[src/rtl/i_fetch_pkg.sv]
// Shared constants and the fixed instruction ROM image for the fetch stage.
package i_fetch_pkg;

   localparam int unsigned          WORD_W         = 32;
   localparam int unsigned          IMEM_DEPTH_DEF = 128;
   localparam logic [WORD_W-1:0]    NOP            = 32'h0000_0000;

   // ROM image: the first five words carry a program, everything else reads as NOP.
   function automatic logic [WORD_W-1:0] rom_word(input logic [31:0] idx);
      logic [WORD_W-1:0] w;
      w = NOP;
      case (idx)
         32'd0:   w = 32'hA000_00AA;
         32'd1:   w = 32'h1000_0011;
         32'd2:   w = 32'h2000_0022;
         32'd3:   w = 32'h3000_0033;
         32'd4:   w = 32'h4000_0044;
         default: w = NOP;
      endcase
      return w;
   endfunction

endpackage

[src/rtl/i_fetch_if.sv]
// Branch-redirect inputs and IF/ID latch outputs of the fetch stage.
interface i_fetch_if;
   import i_fetch_pkg::*;

   logic              PC_Src;
   logic [WORD_W-1:0] EX_MEM_NPC;
   logic [WORD_W-1:0] IF_ID_IR;
   logic [WORD_W-1:0] IF_ID_NPC;

   modport master (
      output PC_Src,
      output EX_MEM_NPC,
      input  IF_ID_IR,
      input  IF_ID_NPC
   );

   modport slave (
      input  PC_Src,
      input  EX_MEM_NPC,
      output IF_ID_IR,
      output IF_ID_NPC
   );

endinterface

[src/rtl/i_fetch_imem.sv]
// Combinational instruction ROM; contents fixed at elaboration.
module i_fetch_imem
   import i_fetch_pkg::*;
#(
   parameter int unsigned DEPTH = IMEM_DEPTH_DEF,
   localparam int unsigned AW   = (DEPTH > 1) ? $clog2(DEPTH) : 1
) (
   input  logic [AW-1:0]     addr,
   output logic [WORD_W-1:0] data
);

   // Asynchronous read straight from the elaborated image.
   always_comb begin
      data = rom_word(32'(addr));
   end

endmodule

[src/rtl/i_fetch.sv]
// Instruction fetch stage: PC register, branch mux, ROM lookup and IF/ID latch.
module i_fetch
   import i_fetch_pkg::*;
#(
   parameter int unsigned       IMEM_DEPTH = IMEM_DEPTH_DEF,
   parameter logic [WORD_W-1:0] PC_RESET   = 32'd0
) (
   input  logic        clk,
   input  logic        rst,
   i_fetch_if.slave    bus
);

   localparam int unsigned AW = (IMEM_DEPTH > 1) ? $clog2(IMEM_DEPTH) : 1;

   logic [WORD_W-1:0] pc_q,  pc_d;
   logic [WORD_W-1:0] ir_q,  ir_d;
   logic [WORD_W-1:0] npc_q, npc_d;
   logic [WORD_W-1:0] pc_inc;
   logic [WORD_W-1:0] rom_data;

   // Upper PC bits are dropped here, so fetch addresses alias modulo the ROM depth.
   i_fetch_imem #(
      .DEPTH (IMEM_DEPTH)
   ) u_imem (
      .addr (pc_q[AW-1:0]),
      .data (rom_data)
   );

   // Next PC selection and IF/ID latch inputs; the increment wraps naturally at 2^32.
   always_comb begin
      pc_inc = pc_q + 32'd1;
      pc_d   = bus.PC_Src ? bus.EX_MEM_NPC : pc_inc;
      ir_d   = rom_data;
      npc_d  = pc_inc;
   end

   // State update; reset wins over a branch and discards the in-flight fetch.
   always_ff @(posedge clk) begin
      if (rst) begin
         pc_q  <= PC_RESET;
         ir_q  <= NOP;
         npc_q <= '0;
      end else begin
         pc_q  <= pc_d;
         ir_q  <= ir_d;
         npc_q <= npc_d;
      end
   end

   assign bus.IF_ID_IR  = ir_q;
   assign bus.IF_ID_NPC = npc_q;

endmodule

[src/flat_wrapper.sv]
// flat-port wrapper written by rule: the top's interface ports become plain ports
module i_fetch_flat import i_fetch_pkg::*;
#(
   parameter int unsigned       IMEM_DEPTH = IMEM_DEPTH_DEF,
   parameter logic [WORD_W-1:0] PC_RESET   = 32'd0
)
  (clk, rst, bus_PC_Src, bus_EX_MEM_NPC, bus_IF_ID_IR, bus_IF_ID_NPC);
  i_fetch_if bus_i ();
  input  logic clk;
  input  logic rst;
  input wire logic [$bits(bus_i.PC_Src)-1:0] bus_PC_Src;
  input wire logic [$bits(bus_i.EX_MEM_NPC)-1:0] bus_EX_MEM_NPC;
  output wire logic [$bits(bus_i.IF_ID_IR)-1:0] bus_IF_ID_IR;
  output wire logic [$bits(bus_i.IF_ID_NPC)-1:0] bus_IF_ID_NPC;
  assign bus_i.PC_Src = bus_PC_Src;
  assign bus_i.EX_MEM_NPC = bus_EX_MEM_NPC;
  assign bus_IF_ID_IR = bus_i.IF_ID_IR;
  assign bus_IF_ID_NPC = bus_i.IF_ID_NPC;
  i_fetch #(.IMEM_DEPTH(IMEM_DEPTH), .PC_RESET(PC_RESET)) u_core (.clk(clk), .rst(rst), .bus(bus_i));
endmodule
[config.mk]
export PLATFORM = ihp-sg13g2
export DESIGN_NAME = i_fetch_flat
export DESIGN_NICKNAME = d
export VERILOG_FILES = /design/src/rtl/i_fetch_pkg.sv /design/src/rtl/i_fetch_if.sv /design/src/rtl/i_fetch_imem.sv /design/src/rtl/i_fetch.sv /design/src/flat_wrapper.sv
export SDC_FILE = /design/constraint.sdc
export NUM_CORES = 1
export LEC_CHECK = 0
export ABC_AREA = 1
export BUFFER_PORTS_ARGS = -buffer_cell sg13g2_buf_2
export CAP_MARGIN = 20
export CORE_ASPECT_RATIO = 2
export CORE_UTILIZATION = 55
export DETAILED_ROUTE_END_ITERATION = 6
export HOLD_SLACK_MARGIN = 0.06
export PLACE_DENSITY_LB_ADDON = 0.1
export SLEW_MARGIN = 20
export SYNTH_ARGS = -nofsm -noshare
export SYNTH_HDL_FRONTEND = slang
export SYNTH_HIERARCHICAL = 1
export SYNTH_SLANG_ARGS = --single-unit
[constraint.sdc]
create_clock -name clk -period 2.7 [get_ports clk]
set_input_delay 0.54 -clock clk [delete_from_list [all_inputs] [get_ports clk]]
set_output_delay 0.54 -clock clk [all_outputs]
set_load 0.01 [all_outputs]
==> results of run 1 <==
timing repair:
action	4_1_cts	5_1_grt
pin swaps	1	3
setup endpoints to repair	1	18
setup buffers	2	3
layout make-up:
type                    instances  area (um^2)  area share [%]
clock buffers                  17        749.3           7.892
inverters                      25        143.3           1.510
tie cells                     116        841.9           8.867
repair buffers                125         1089           11.47
flip-flops and latches         96         4703           49.53
multi-input cells             208         1969           20.73
through the flow:
step / total power [mW] / hold WS (ns) / util [%] / setup TNS (ns) / setup slack, ns
CTS: 3.517 / 0.3143 / 74.41 / 0 / 0.07434
finish: 3.494 / 0.3157 / 74.61 / 0 / 0.2083
global route: 3.588 / 0.3317 / 74.61 / -0.06828 / -0.04570
detailed placement: 2.229 / 0.3060 / 68.41 / -0.009801 / -0.009801
global placement: 2.223 / 0.3050 / 68.41 / 0 / 0.1181
floorplan: 2.157 / 0.2915 / - / 0 / 0.4339
state kept, by name, summed over array words and instances (netlist names):
signal                count
u_core/bus.IF_ID_NPC     32
u_core/pc_q              32
u_core/bus.IF_ID_IR      32
critical path, stage by stage, from the launching register on:
cell and delay, ns:
dfrbpq_1 0.25, nand2_2 0.10, nor3_2 0.15, nand4_1 0.13, buf_2 0.11, nor3_2 0.12, nand4_1 0.20, nor3_2 0.17
nand4_1 0.15, buf_2 0.12, nor3_2 0.14, nand4_1 0.20, nor3_2 0.19, nand4_1 0.18, nand2_1 0.07, nand2_1 0.05
nand2_1 0.03
logic make-up (layout without fill, tap and decap cells):
logic type,after synthesis,count (layout),synth area share [%]
XOR/XNOR,23,23,4.670
AND/OR/NAND/NOR,116,116,14.11
buffers and inverters,69,167,6.472
other,2,116,0.2030
flip-flops,96,96,65.79
AO/OA/AOI/OAI,69,69,8.756
layer usage:
layer | vias to the layer above | GRT usage (%) | share of wire (%)
Metal3 | 52 | 9.412 | 34
Metal4 | 0 | 0 | 1.3
Metal2 | 1061 | 22.04 | 64
Metal1 | 1569 | - | -
Metal5 | - | 0 | 0
how the worst max path moves through the flow:
stage | from | endpoint | slack, ns | cells after the start
after floorplan | u_core/pc_q[0]$_SDFF_PP0_ | u_core/pc_q[31]$_SDFF_PP0_ | 0.43 | 15
after global placement | u_core/pc_q[0]$_SDFF_PP0_ | u_core/pc_q[31]$_SDFF_PP0_ | 0.12 | 15
after detailed placement | u_core/pc_q[0]$_SDFF_PP0_ | u_core/pc_q[31]$_SDFF_PP0_ | -0.01 | 15
after CTS | u_core/pc_q[0]$_SDFF_PP0_ | u_core/pc_q[31]$_SDFF_PP0_ | 0.07 | 14
after global routing | u_core/pc_q[0]$_SDFF_PP0_ | u_core/pc_q[31]$_SDFF_PP0_ | -0.05 | 17
final | u_core/pc_q[0]$_SDFF_PP0_ | u_core/pc_q[31]$_SDFF_PP0_ | 0.21 | 16
cell usage in the layout (no fill, tap or decap):
| cell | n |
|---|---|
| inv_2 | 1 |
| buf_2 | 100 |
| xor2_1 | 5 |
| inv_1 | 23 |
| nor3_1 | 6 |
| nand2_2 | 2 |
| buf_8 | 1 |
| inv_4 | 1 |
| a21oi_1 | 32 |
| nand2b_1 | 3 |
| nand2_1 | 20 |
| and2_1 | 4 |
| buf_16 | 16 |
| nand4_1 | 5 |
| xnor2_1 | 18 |
| dfrbpq_1 | 96 |
| o21ai_1 | 37 |
| buf_1 | 25 |
| nor2b_1 | 32 |
| nor2_2 | 1 |
| tielo | 20 |
| nor3_2 | 5 |
| nand2b_2 | 1 |
| tiehi | 96 |
| nor2_1 | 35 |
| nand3_1 | 2 |
power by group:
group	switching, mW	internal, mW
clock	0.393	0.885
combinational	0.105	0.0760
sequential	0.0215	2.01
total	0.520	2.97
==> out/metrics.csv, run 1 <==
stage;metric;value;unit
clock_tree;post-CTS sizing;0;
worst_setup_path;CP arrival;2.66;ns
worst_setup_path;WP data required;2.87;ns
min_path;Hold Startpoint;u_core/pc_q[31]$_SDFF_PP0_;
sta;fmax;401.3;MHz
route;routed len/inst;20.21;um
route;Vias;2682;
placement;DP Area;8705;um^2
worst_setup_path;R2R Setup Slk;0.21;ns
route;drt pass-1 iters;4;
clock_tree;Worst-path clk slew;0.03;ns
finish;final std cells w/o fill;587;
die;Die Span X;115.6;um
worst_setup_path;Worst Reg-to-Reg Cells;16;
finish;Final nets;624;
synthesis;Synth area leaders;dfrbpq_1, o21ai_1, buf_1, a21oi_1, nor2b_1;
worst_setup_path;CP max FO;5;
min_path;Hold Path End;u_core/bus.IF_ID_NPC[31]$_SDFF_PP0_;
clock_tree;root buf cell;buf_8;
pwr;Leakage;263.6;nW
synthesis;Yosys cell types;23;
finish;number of diodes;0;
sta;Final Cycle Share;92.29;%
route;Metal2 wire length;7620;um
clock_tree;Clock Sinks;96;
synthesis;total of warnings raised by yosys;5;
pwr;Pwr Density;368.0;nW/um^2
grt;largest net degree at the start of global routing;17;
placement;PortBufs;98;
clock_tree;worst-case clock buffer depth;2;
synthesis;Synth Cell Area;7149;um^2
route;DR WL Metal4;151;um
finish;post-route cell area;9495;um^2
placement;placed cell count;565;
sta;max-fanout violation count;1;
sta;Rel. slew slack;89.40;%
worst_setup_path;worst reg2reg startpoint;u_core/pc_q[0]$_SDFF_PP0_;
finish;fill count;564;
grt;antenna violations before repair;0;
grt;first-pass GRT wire length;18170;um
sta;endpoints failing setup;0;
run_status;failing checks;max-fanout violations;
clock_tree;hold buffers post-CTS;0;
placement;detailed placement HPWL;9503;um
flow_run;Max-Cap Viols;0;
synthesis;Post-synth top cells;dfrbpq_1, buf_1, o21ai_1;
die;Die Span Y;196.2;um
clock_tree;# H-tree levels;4;
sta;minimum clock period;2.492;ns
worst_setup_path;worst r2r dst;u_core/pc_q[31]$_SDFF_PP0_;
synthesis;#FFs+latches synth;96;
grt;All-Layer GR Usage;7.430;%
die;Initial Util;56.17;%
min_path;Hold Crit Class;flip-flop to flip-flop;
route;ANT nets after route;0;
synthesis;Synth Flop Type;dfrbpq_1;
run_status;run status;finished with violations;
clock_tree;Clk Latency, worst-skew pair;0.29;ns
grt;grt total ovfl;0;
synthesis;top cell type's share of synthesized area;65.79;%
route;Iteration-0 DRC Markers;116;
route;Remaining DRCs;0;
synthesis;cell with the most instances after synthesis;dfrbpq_1;
finish;fraction of layout cells with a size suffix above 1;21.81;%
die;TAP cells;0;
clock_tree;Num CTS Buffers;17;
sta;slew of the pin with the lowest slew margin;0.2658;ns
placement;routability cong.;0.5212;
route;WL Metal3;4092;um
sta;clk_skew;0.004412;ns
die;DIE AREA;22690;um^2
worst_setup_path;worst setup path class;flip-flop to flip-flop;
die;FP Rows;42;
sta;fin. max-slew vios;0;
grt;vias in the first global route;2699;
synthesis;Post-Synthesis Cells;375;
worst_setup_path;CP endpoint kind;flip-flop;
pwr;Max VDD drop;5.418;mV
synthesis;synthesized area per cell;19.06;um^2
clock_tree;TritonCTS clock tree;done;
worst_setup_path;Worst setup SP type;flip-flop;
synthesis;share of the yosys chip area belonging to registers;65.79;%
finish;P&R area growth vs syn;32.82;%
route;routed vias/inst;4.569;
die;I/O pins;99;
die;core footprint;12730;um^2
min_path;cell count of the worst hold path;2;
synthesis;Synth area leader;dfrbpq_1;
sta;Hold Fails Final Rpt;0;
route;WL final;11860;um
(Power assumes the default switching activity.)
==> run 2: changes to the inputs <==
CELL_PAD_IN_SITES_DETAIL_PLACEMENT = 0   (was not set)
CELL_PAD_IN_SITES_GLOBAL_PLACEMENT = 2   (was not set)
CORE_UTILIZATION = 37   (was 55)
==> out/metrics.csv, run 2 (same netlist as run 1, synthesis figures left out) <==
stage;metric;value;unit;change
finish;Final nets;629;;was 624
clock_tree;# H-tree levels;4;;unchanged
grt;grt total ovfl;0;;unchanged
min_path;cell count of the worst hold path;2;;unchanged
pwr;total chip power;3.501;mW;was 3.494 mW
placement;worst slack, placed;-0.1494;ns;was -0.009801 ns
die;Initial Util;37.87;%;was 56.17%
die;DIE AREA;30870;um^2;was 22690 um^2
route;Iteration-0 DRC Markers;82;;was 116
placement;detailed placement HPWL;9669;um;was 9503 um
route;Vias;2638;;was 2682
grt;first-pass GRT wire length;18420;um;was 18170 um
worst_setup_path;WP data required;2.87;ns;about the same
min_path;Hold Crit Class;flip-flop to flip-flop;;unchanged
route;WL Metal3;5222;um;was 4092 um
sta;Final Cycle Share;91.65;%;was 92.29%
route;ANT nets after route;0;;unchanged
clock_tree;Clk Latency, worst-skew pair;0.30;ns;was 0.29 ns
sta;Rel. slew slack;92.34;%;was 89.40%
worst_setup_path;Top delay family on crit path;simple AND/OR/NAND/NOR gates;;unchanged
grt;largest net degree at the start of global routing;17;;unchanged
pwr;Max VDD drop;3.981;mV;was 5.418 mV
min_path;Hold Path End;u_core/bus.IF_ID_NPC[31]$_SDFF_PP0_;;unchanged
placement;routability cong.;0.5102;;was 0.5212
worst_setup_path;R2R Setup Slk;0.23;ns;was 0.21 ns
die;FP Rows;51;;was 42
finish;fraction of layout cells with a size suffix above 1;22.13;%;was 21.81%
finish;P&R area growth vs syn;33.40;%;was 32.82%
sta;fin. max-slew vios;0;;unchanged
pwr;Pwr Density;367.2;nW/um^2;was 368.0 nW/um^2
grt;antenna violations before repair;0;;unchanged
sta;max-fanout violation count;1;;unchanged
sta;clk_skew;0.005859;ns;was 0.004412 ns
sta;Hold Fails Final Rpt;0;;unchanged
route;Metal2 wire length;6711;um;was 7620 um
route;Remaining DRCs;0;;unchanged
sta;setup TNS;0;ns;unchanged
min_path;Hold Startpoint;u_core/pc_q[31]$_SDFF_PP0_;;unchanged
worst_setup_path;CP max FO;4;;was 5
finish;Final Util;50.52;%;was 74.61%
run_status;failing checks;max-fanout violations;;unchanged
die;TAP cells;0;;unchanged
clock_tree;Num CTS Buffers;17;;unchanged
worst_setup_path;CP endpoint kind;flip-flop;;unchanged
worst_setup_path;cell mode on critical path;nor3_2;;
clock_tree;worst-case clock buffer depth;2;;unchanged
die;Die Span Y;231.6;um;was 196.2 um
placement;DP Area;8713;um^2;was 8705 um^2
grt;vias in the first global route;2797;;was 2699
sta;endpoints failing setup;0;;unchanged
worst_setup_path;CP arrival;2.65;ns;was 2.66 ns
worst_setup_path;slowest stage cell, crit path;dfrbpq_1;;unchanged
worst_setup_path;worst r2r dst;u_core/pc_q[30]$_SDFF_PP0_;;was u_core/pc_q[31]$_SDFF_PP0_
worst_setup_path;peak per-stage delay on the critical path;0.22;ns;was 0.25 ns
finish;number of diodes;0;;unchanged
finish;final std cells w/o fill;592;;was 587
worst_setup_path;Worst setup SP type;flip-flop;;unchanged
die;core footprint;18880;um^2;was 12730 um^2
worst_setup_path;Buf+Inv Stages, Crit Path;5;;was 2
route;WL final;12060;um;was 11860 um
worst_setup_path;worst setup path class;flip-flop to flip-flop;;unchanged
placement;placed cell count;566;;was 565
route;routed len/inst;20.37;um;was 20.21 um
finish;commonest non-fill, non-tap cell in the layout;buf_2;;unchanged
clock_tree;root buf cell;buf_8;;unchanged
sta;Setup WS post-layout;0.2256;ns;was 0.2083 ns
run_status;run status;finished with violations;;unchanged
route;drt pass-1 iters;4;;unchanged
finish;most frequent cells in the layout;buf_2, tiehi, dfrbpq_1, o21ai_1, nor2_1;;was buf_2, dfrbpq_1, tiehi, o21ai_1, nor2_1
sta;fmax;404.1;MHz;was 401.3 MHz
worst_setup_path;critical path, cell by cell;nand2_2 > nor3_2 > nand4_1 > buf_2 > nor3_2 > nand4_1 > buf_2 > nor3_2 > nand4_1 > buf_2 > nor3_2 > nand4_1 > buf_2 > nor3_2 > nand3_1 > buf_1 > nand2_1 > a21oi_1;;was nand2_2 > nor3_2 > nand4_1 > buf_2 > nor3_2 > nand4_1 > nor3_2 > nand4_1 > buf_2 > nor3_2 > nand4_1 > nor3_2 > nand4_1 > nand2_1 > nand2_1 > nand2_1
sta;hold_ws;0.3242;ns;was 0.3157 ns
flow_run;Max-Cap Viols;0;;unchanged
finish;post-route cell area;9536;um^2;was 9495 um^2
worst_setup_path;worst reg2reg startpoint;u_core/pc_q[1]$_SDFF_PP0_;;was u_core/pc_q[0]$_SDFF_PP0_
pwr;Leakage;635.8;nW;was 263.6 nW
clock_tree;Clock Sinks;96;;unchanged
route;routed vias/inst;4.456;;was 4.569
worst_setup_path;Worst Reg-to-Reg Cells;18;;was 16
die;I/O pins;99;;unchanged
placement;PortBufs;98;;unchanged
die;Die Span X;133.3;um;was 115.6 um
route;DR WL Metal4;124;um;was 151 um
clock_tree;TritonCTS clock tree;done;;unchanged
sta;RSZ-0062 raised after global routing;no;;
clock_tree;Worst-path clk slew;0.03;ns;about the same
sta;minimum clock period;2.474;ns;was 2.492 ns
sta;slew of the pin with the lowest slew margin;0.1921;ns;was 0.2658 ns
grt;All-Layer GR Usage;5.571;%;was 7.430%
-- run 2: changes by cell type in the layout (fill, tap and decap cells not counted), sizes merged --
cell,change
buf,+5
-- run 2: how the worst max path moves through the flow --
stage,from,cells past startpoint,end,slack (ns)
after floorplan,u_core/pc_q[0]$_SDFF_PP0_,15,u_core/pc_q[31]$_SDFF_PP0_,0.43
after global placement,u_core/pc_q[0]$_SDFF_PP0_,15,u_core/pc_q[31]$_SDFF_PP0_,0.02
after detailed placement,u_core/pc_q[0]$_SDFF_PP0_,15,u_core/pc_q[31]$_SDFF_PP0_,-0.15
after CTS,u_core/pc_q[0]$_SDFF_PP0_,17,u_core/pc_q[31]$_SDFF_PP0_,0.09
after global routing,u_core/pc_q[0]$_SDFF_PP0_,19,u_core/pc_q[31]$_SDFF_PP0_,0.002
final,u_core/pc_q[1]$_SDFF_PP0_,18,u_core/pc_q[30]$_SDFF_PP0_,0.23
-- run 2: worst reg2reg max path: stages (launching register included) --
cell and delay [ns]:
dfrbpq_1 0.22, nand2_2 0.10, nor3_2 0.15, nand4_1 0.13
buf_2 0.12, nor3_2 0.12, nand4_1 0.16, buf_2 0.12
nor3_2 0.14, nand4_1 0.13, buf_2 0.12, nor3_2 0.13
nand4_1 0.13, buf_2 0.12, nor3_2 0.15, nand3_1 0.13
buf_1 0.10, nand2_1 0.05, a21oi_1 0.06
-- run 2: routing by layer --
layer   vias to the layer above  track usage (%)  part of all wire (%)
Metal1                     1576                -                     -
Metal2                     1040            14.27                    56
Metal3                       22            8.540                    43
Metal4                        0          0.07377                   1.0
Metal5                        -                0                     0
-- run 2: layout make-up --
cell class                 count  area [um^2]
clock buffer                  17        749.3
fill                        1100         9341
inverter                      25        143.3
multi-input combinational    208         1969
sequential                    96         4705
tie                          116        841.9
timing repair buffer         130         1129
-- run 2: timing repair --
action,4_1_cts,5_1_grt
gates resized for setup,0,1
setup endpoints to repair,10,17
setup buffers,4,5
hold buffers,0,0
pin swaps,2,4
-- run 2: report_power, final --
part | switching (mW) | internal [mW] | total, mW
Sequential | 0.0203 | 2.01 | 2.03
Combinational | 0.104 | 0.0762 | 0.180
Clock | 0.402 | 0.886 | 1.29
